File: config.mk
export PLATFORM = ihp-sg13g2
export DESIGN_NAME = instr_fetch
export DESIGN_NICKNAME = d
export VERILOG_FILES = /design/src/rtl/instr_fetch.sv
export SDC_FILE = /design/constraint.sdc
export NUM_CORES = 1
export LEC_CHECK = 0
export BUFFER_PORTS_ARGS = -buffer_cell sg13g2_buf_2
export CAP_MARGIN = 15
export CORE_MARGIN = 18
export CORE_UTILIZATION = 35
export DETAILED_ROUTE_END_ITERATION = 16
export GPL_TIMING_DRIVEN = 1
export HOLD_SLACK_MARGIN = 0.02
export PLACE_DENSITY = 0.69
export SYNTH_ARGS = -nofsm -noshare
export SYNTH_HDL_FRONTEND = slang
export SYNTH_SLANG_ARGS = --single-unit
File: constraint.sdc
create_clock -name clk -period 1.9 [get_ports clk]
set_input_delay 0.38 -clock clk [delete_from_list [all_inputs] [get_ports clk]]
set_output_delay 0.38 -clock clk [all_outputs]
set_load 0.005 [all_outputs]
File: src/rtl/instr_fetch.sv
// instr_fetch: program counter, two-byte instruction assembly and memory address mux for the CPU fetch path
module instr_fetch #(
    parameter int DATA_W = 8,
    parameter int ADDR_W = 13,
    parameter int PC_W   = 12
) (
    input  logic                       clk,
    input  logic                       rst,
    input  logic [DATA_W-1:0]          data,
    input  logic                       ld_ir,
    input  logic                       ld_pc,
    input  logic                       inc_pc,
    input  logic                       sel,
    input  logic                       halt,
    output logic [2*DATA_W-ADDR_W-1:0] opcode,
    output logic [ADDR_W-1:0]          ir_addr,
    output logic [PC_W-1:0]            pc,
    output logic [ADDR_W-1:0]          addr,
    output logic                       ir_valid,
    output logic                       halted
);
    typedef enum logic {HI = 1'b0, LO = 1'b1} ptr_t;
    ptr_t state, state_nx;
    logic [2*DATA_W-1:0] ir;
    logic run;
    assign run     = !halted;
    assign opcode  = ir[2*DATA_W-1:ADDR_W];
    assign ir_addr = ir[ADDR_W-1:0];
    assign addr    = sel ? {pc, state == LO} : ir_addr;
    always_ff @(posedge clk or negedge rst)
        if (!rst) state <= HI;
        else state <= state_nx;
    // a gap in ld_ir resynchronises to the high byte; halt freezes the pointer
    always_comb begin
        state_nx = HI;
        state_nx = !run ? state : (ld_ir && state == HI) ? LO : HI;
    end
    always_ff @(posedge clk or negedge rst)
        if (!rst) begin
            ir       <= '0;
            pc       <= '0;
            ir_valid <= 1'b0;
            halted   <= 1'b0;
        end else begin
            halted   <= halted | halt;
            ir_valid <= run && ld_ir && state == LO;
            if (run && ld_ir && state == HI) ir[2*DATA_W-1:DATA_W] <= data;
            if (run && ld_ir && state == LO) ir[DATA_W-1:0] <= data;
            if (run && ld_pc) pc <= ir[ADDR_W-1:1];
            else if (run && inc_pc) pc <= pc + 1'b1;
        end
endmodule

# Yosys cells after proc, flatten, opt, wreduce, memory -nomap -nowiden
# Index checks and enable logic that the tools add are counted.
dict set report op_classes {
  n_addsub 1
  muxes 4
  bitwise 2
  n_reduce_logical 8
}
# cell count
set op_table {}
lappend op_table {{2-to-1 mux 12 bit} 2}
lappend op_table {{2-to-1 mux 13 bit} 1}
lappend op_table {{adder 12 x 1 -> 12 bit, second input constant} 1}
lappend op_table {{logical AND 1 bit} 6}
lappend op_table {{nonzero test 2 bit} 1}
lappend op_table {{logical NOT 1 bit} 1}
lappend op_table {{2-to-1 mux 1 bit} 1}
lappend op_table {{inverter 1 bit} 1}
lappend op_table {{bitwise OR 1 bit} 1}
dict set report word_totals {
  reg_bits 31
  inputBits 15
  word_cells 21
}

# Longest topological paths before layout
dict set report logic_depth {
  ltp_word 4
  mapped_depth 5
}

# Worst setup path before layout
# Ideal clock, no wire load.
dict set report synth_path {
  kind {input to output}
  startpoint {input port sel}
  endpoint {output port addr[6]}
  arrival_time_ns 0.794
  required_ns 1.520
  path_slack_ns 0.726
  stages 2
  n_path_buf 1
  cell_sequence {buf_1 -> mux2_2}
}
dict set report synth_between {
  elab_chain_len 1
}
# element line_no
set synth_rtl {}
lappend synth_rtl {{start: declaration} 13} ;# input logic sel,
lappend synth_rtl {{2-to-1 mux 13 bit} 29} ;# assign addr = sel ? {pc, state == LO} : ir_addr;
lappend synth_rtl {{end: declaration} 18} ;# output logic [ADDR_W-1:0] addr,
# Every way passes these cells.

# Worst setup path after layout
dict set report layout_path {
  startpoint {input port sel}
  endpoint {output port addr[4]}
}
# The elaborated chain is that of the path after synthesis.

==> flow_metrics.py <==
metrics = {
    "layout": {
        "mostFrequentLayoutCell": "buf_2",
        "antenna_cells_inserted": 0,
        "synthToLayoutAreaGrowth_pct": 23.4,
        "finish.net_count": 246,
        "layout.cells.most_common_list": "buf_2, dfrbpq_1, mux2_1, o21ai_1, buf_1",
        "fin_area_um2": 3620,
        "final_layout_size_suffix_gt1_share_pct": 30.0,
        "instances_no_fill": 230,
        "layout.core_utilization_pct": 45.7,
    },
    "floorplanning": {
        "fp.dieArea_um2": 16300,
        "i_o_pin_count": 58,
        "die_height_um": 128,
        "well_tap_count": 0,
        "initial_core_util_pct": 37.0,
        "design.core.area_um2": 7930,
        "floorplan.die.width_um": 128,
        "num_rows": 23,
    },
    "power_and_ir_drop": {
        "totalPowerFinal_mw": 1.47,
        "peak_supply_drop_v": 0.00221,
        "seq_power_share_pct": 66.1,
        "p_per_area_nw_per_um2": 407,
        "total_leakage_power_nw": 288,
        "cellInternalPower_mw": 1.20,
        "power.share.clock_pct": 22.2,
        "combPwrFrac_pct": 11.8,
        "switching_pwr_uw": 268,
        "switching_share_pct": 18.2,
    },
    "sta": {
        "final_min_period_over_clock_period_pct": 73.9,
        "unrepaired_setup_endpoints_after_global_routing": "no",
        "final_hold_slack_ps": 319,
        "worst_slew_margin_rel_pct": 89.2,
        "final_hold_fails": 0,
        "setup_viol": 0,
        "worst-slew-pin-transition_ps": 271,
        "timing.clock.skew_ps": 7.74,
        "post-route-worst-setup-slack_ps": 496,
        "period_minus_slack_ps": 1400,
        "fanout_violations": 0,
        "fmax_ghz": 0.712,
        "setup_total_negative_slack_ps": 0,
        "timing_max_transition_violations_final": 0,
    },
    "logic_synthesis": {
        "post_synth_num_cell_types": 24,
        "synth_area_per_cell_um2": 18.7,
        "proportion_of_synthesized_chip_area_in_sequential_cells_pct": 51.8,
        "ys_warn_count": 1,
        "yosys_register_bits": 31,
        "syn_area_um2": 2930,
        "synth_cells": 157,
        "mappedNetlistNets": 172,
    },
    "worst_setup_path": {
        "critical_path.n_buffers_inverters": 3,
        "critical_path.reg2reg.endpoint": "pc[5]$_DFFE_PN0P_",
        "start_kind": "input port",
        "timing.critical_path.fanout_max": 8,
        "cell_by_cell_trace_of_the_critical_path": "buf_2 -> buf_1 -> mux2_1 -> buf_2",
        "end_kind": "output port",
        "critPathSlowestCell": "buf_1",
        "setup.reg_to_reg.worst_slack_ps": 710,
        "crit_path_max_incr_delay_ps": 240,
        "timing.reg2reg.worst_path_depth": 6,
        "cp.required_ps": 1520,
        "setup.worst_path.class": "input port to output port",
        "worst_ep_arrival_time_ps": 1020,
        "cp_top_family": "buffers and inverters",
        "cell_seen_most_often_among_critical_path_stages": "buf_2",
        "rr_startpoint": "halted$_DFF_PN0_",
    },
    "clocking": {
        "cts-htree-levels": 3,
        "cts.root.buffer_cell": "buf_4",
        "cts_setup_buffers": 0,
        "cts_resized": 0,
        "tritoncts": "built",
        "numClockSinks": 31,
        "cts.reportedPaths.clkPinSlew_ps": 40,
        "cts_inserted_buffers": 9,
        "hold_buffers": 0,
        "clock_path_buffers": 2,
        "clk_latency_ps": 220,
    },
    "outcome": {
        "status": "complete, no violations",
    },
    "hold_path": {
        "min_to": "ir[15]$_DFFE_PN0P_",
        "hp-start": "ir[15]$_DFFE_PN0P_",
        "worstHoldPathType": "register to register",
        "hold_depth": 1,
    },
    "route": {
        "highest_layer": "Metal4",
        "route.detailed.drc": 0,
        "metal3_wirelength_mm": 2.97,
        "route.detailed.wl_per_inst_um": 28.2,
        "detail_route.wirelength.metal2_mm": 3.38,
        "number_of_detailed_route_iterations_in_the_first_pass": 4,
        "detail_route.vias_per_cell": 5.91,
        "antenna_left": 0,
        "drt_iter0_drc": 68,
        "routed_wl_mm": 6.48,
        "route.metal4.wl_um": 132,
        "vias": 1359,
    },
    "global_route": {
        "antenna_violations_before_repair": 0,
        "first_pass_grt_wire_length_mm": 9.90,
        "grt_remaining_overflow": 0,
        "first_global_vias": 1403,
        "grt_usage_pct": 5.84,
        "grt_start_max_net_pins": 9,
    },
    "placement": {
        "placement.io_buffers": 57,
        "pre_cts_ws_ps": 467,
        "dpl_cell_area_um2": 3490,
        "globalplace.congestion": 0.507,
        "place_hpwl_mm": 5.15,
        "place.detailed.instances": 220,
    },
    "job": {
        "maxCapViolations": 0,
    },
}
==> logic make-up (layout without fill, tap and decap cells) <==
family                 Yosys count  in the layout  share of synthesized area, %
AND/OR/NAND/NOR                 43             43                          13.5
AO/OA/AOI/OAI                   35             35                          12.4
flip-flops                      31             31                          51.8
multiplexers                    29             29                          18.0
buffers and inverters           19             92                          4.33
==> synth_stat cells, drive strengths merged <==
library cell,count,area share [%]
nand4,2,0.74
nand2,6,1.5
nor3,7,2.7
o21ai,14,4.3
and3,2,0.87
nor2,13,3.2
nor4,1,0.37
nand2b,4,1.2
nand3,2,0.62
nand3b,1,0.43
or4,2,0.99
mux2,29,18
buf,8,2.3
dfrbpq,31,52
nor2b,2,0.62
or2,1,0.31
a22oi,6,2.2
a21oi,7,2.2
a221oi,3,1.5
inv,11,2.0
a21o,5,2.2
==> registers in the layout, summed over array words and instances, names as in the netlist <==
name      flops
halted        1
ir           16
ir_valid      1
pc           12
state         1
==> how the worst max path moves through the flow <==
stage	start	endpoint	slack, ps	cells past startpoint
floorplan	sel	addr[6]	730	2
global placement	sel	addr[4]	480	4
detailed placement	sel	addr[4]	470	4
CTS	sel	addr[4]	470	4
global route	sel	addr[2]	420	4
finish	sel	addr[4]	500	4
==> worst register-to-register path, stage by stage, from the launching register on <==
cell	delay (ps)
dfrbpq_1	270
buf_1	190
inv_1	170
buf_1	180
and3_1	120
a221oi_1	90
o21ai_1	60
==> metal layers <==
metal / track usage, % / vias to the layer above
Metal3: 9.18 / 27
Metal5: 0 / -
Metal2: 14.7 / 604
Metal1: - / 728
Metal4: 0.118 / 0
==> final cells by class <==
type / instances / area [um^2]
repair buffers: 71 / 619
clock inverters: 1 / 5.44
clock buffers: 9 / 131
inverters: 11 / 59.9
fillers: 477 / 4310
multi-input cells: 107 / 1290
flip-flops and latches: 31 / 1520
==> power groups by stage <==
stage | registers, mW | logic (mW) | clock network (mW)
floorplan | 0.971 | 0.0776 | 0
CTS | 0.975 | 0.178 | 0.331
detailed placement | 0.983 | 0.178 | 0
finish | 0.973 | 0.173 | 0.326
global placement | 0.983 | 0.175 | 0
global route | 0.982 | 0.194 | 0.360
Note: power is estimated with default switching activity, not from simulation.
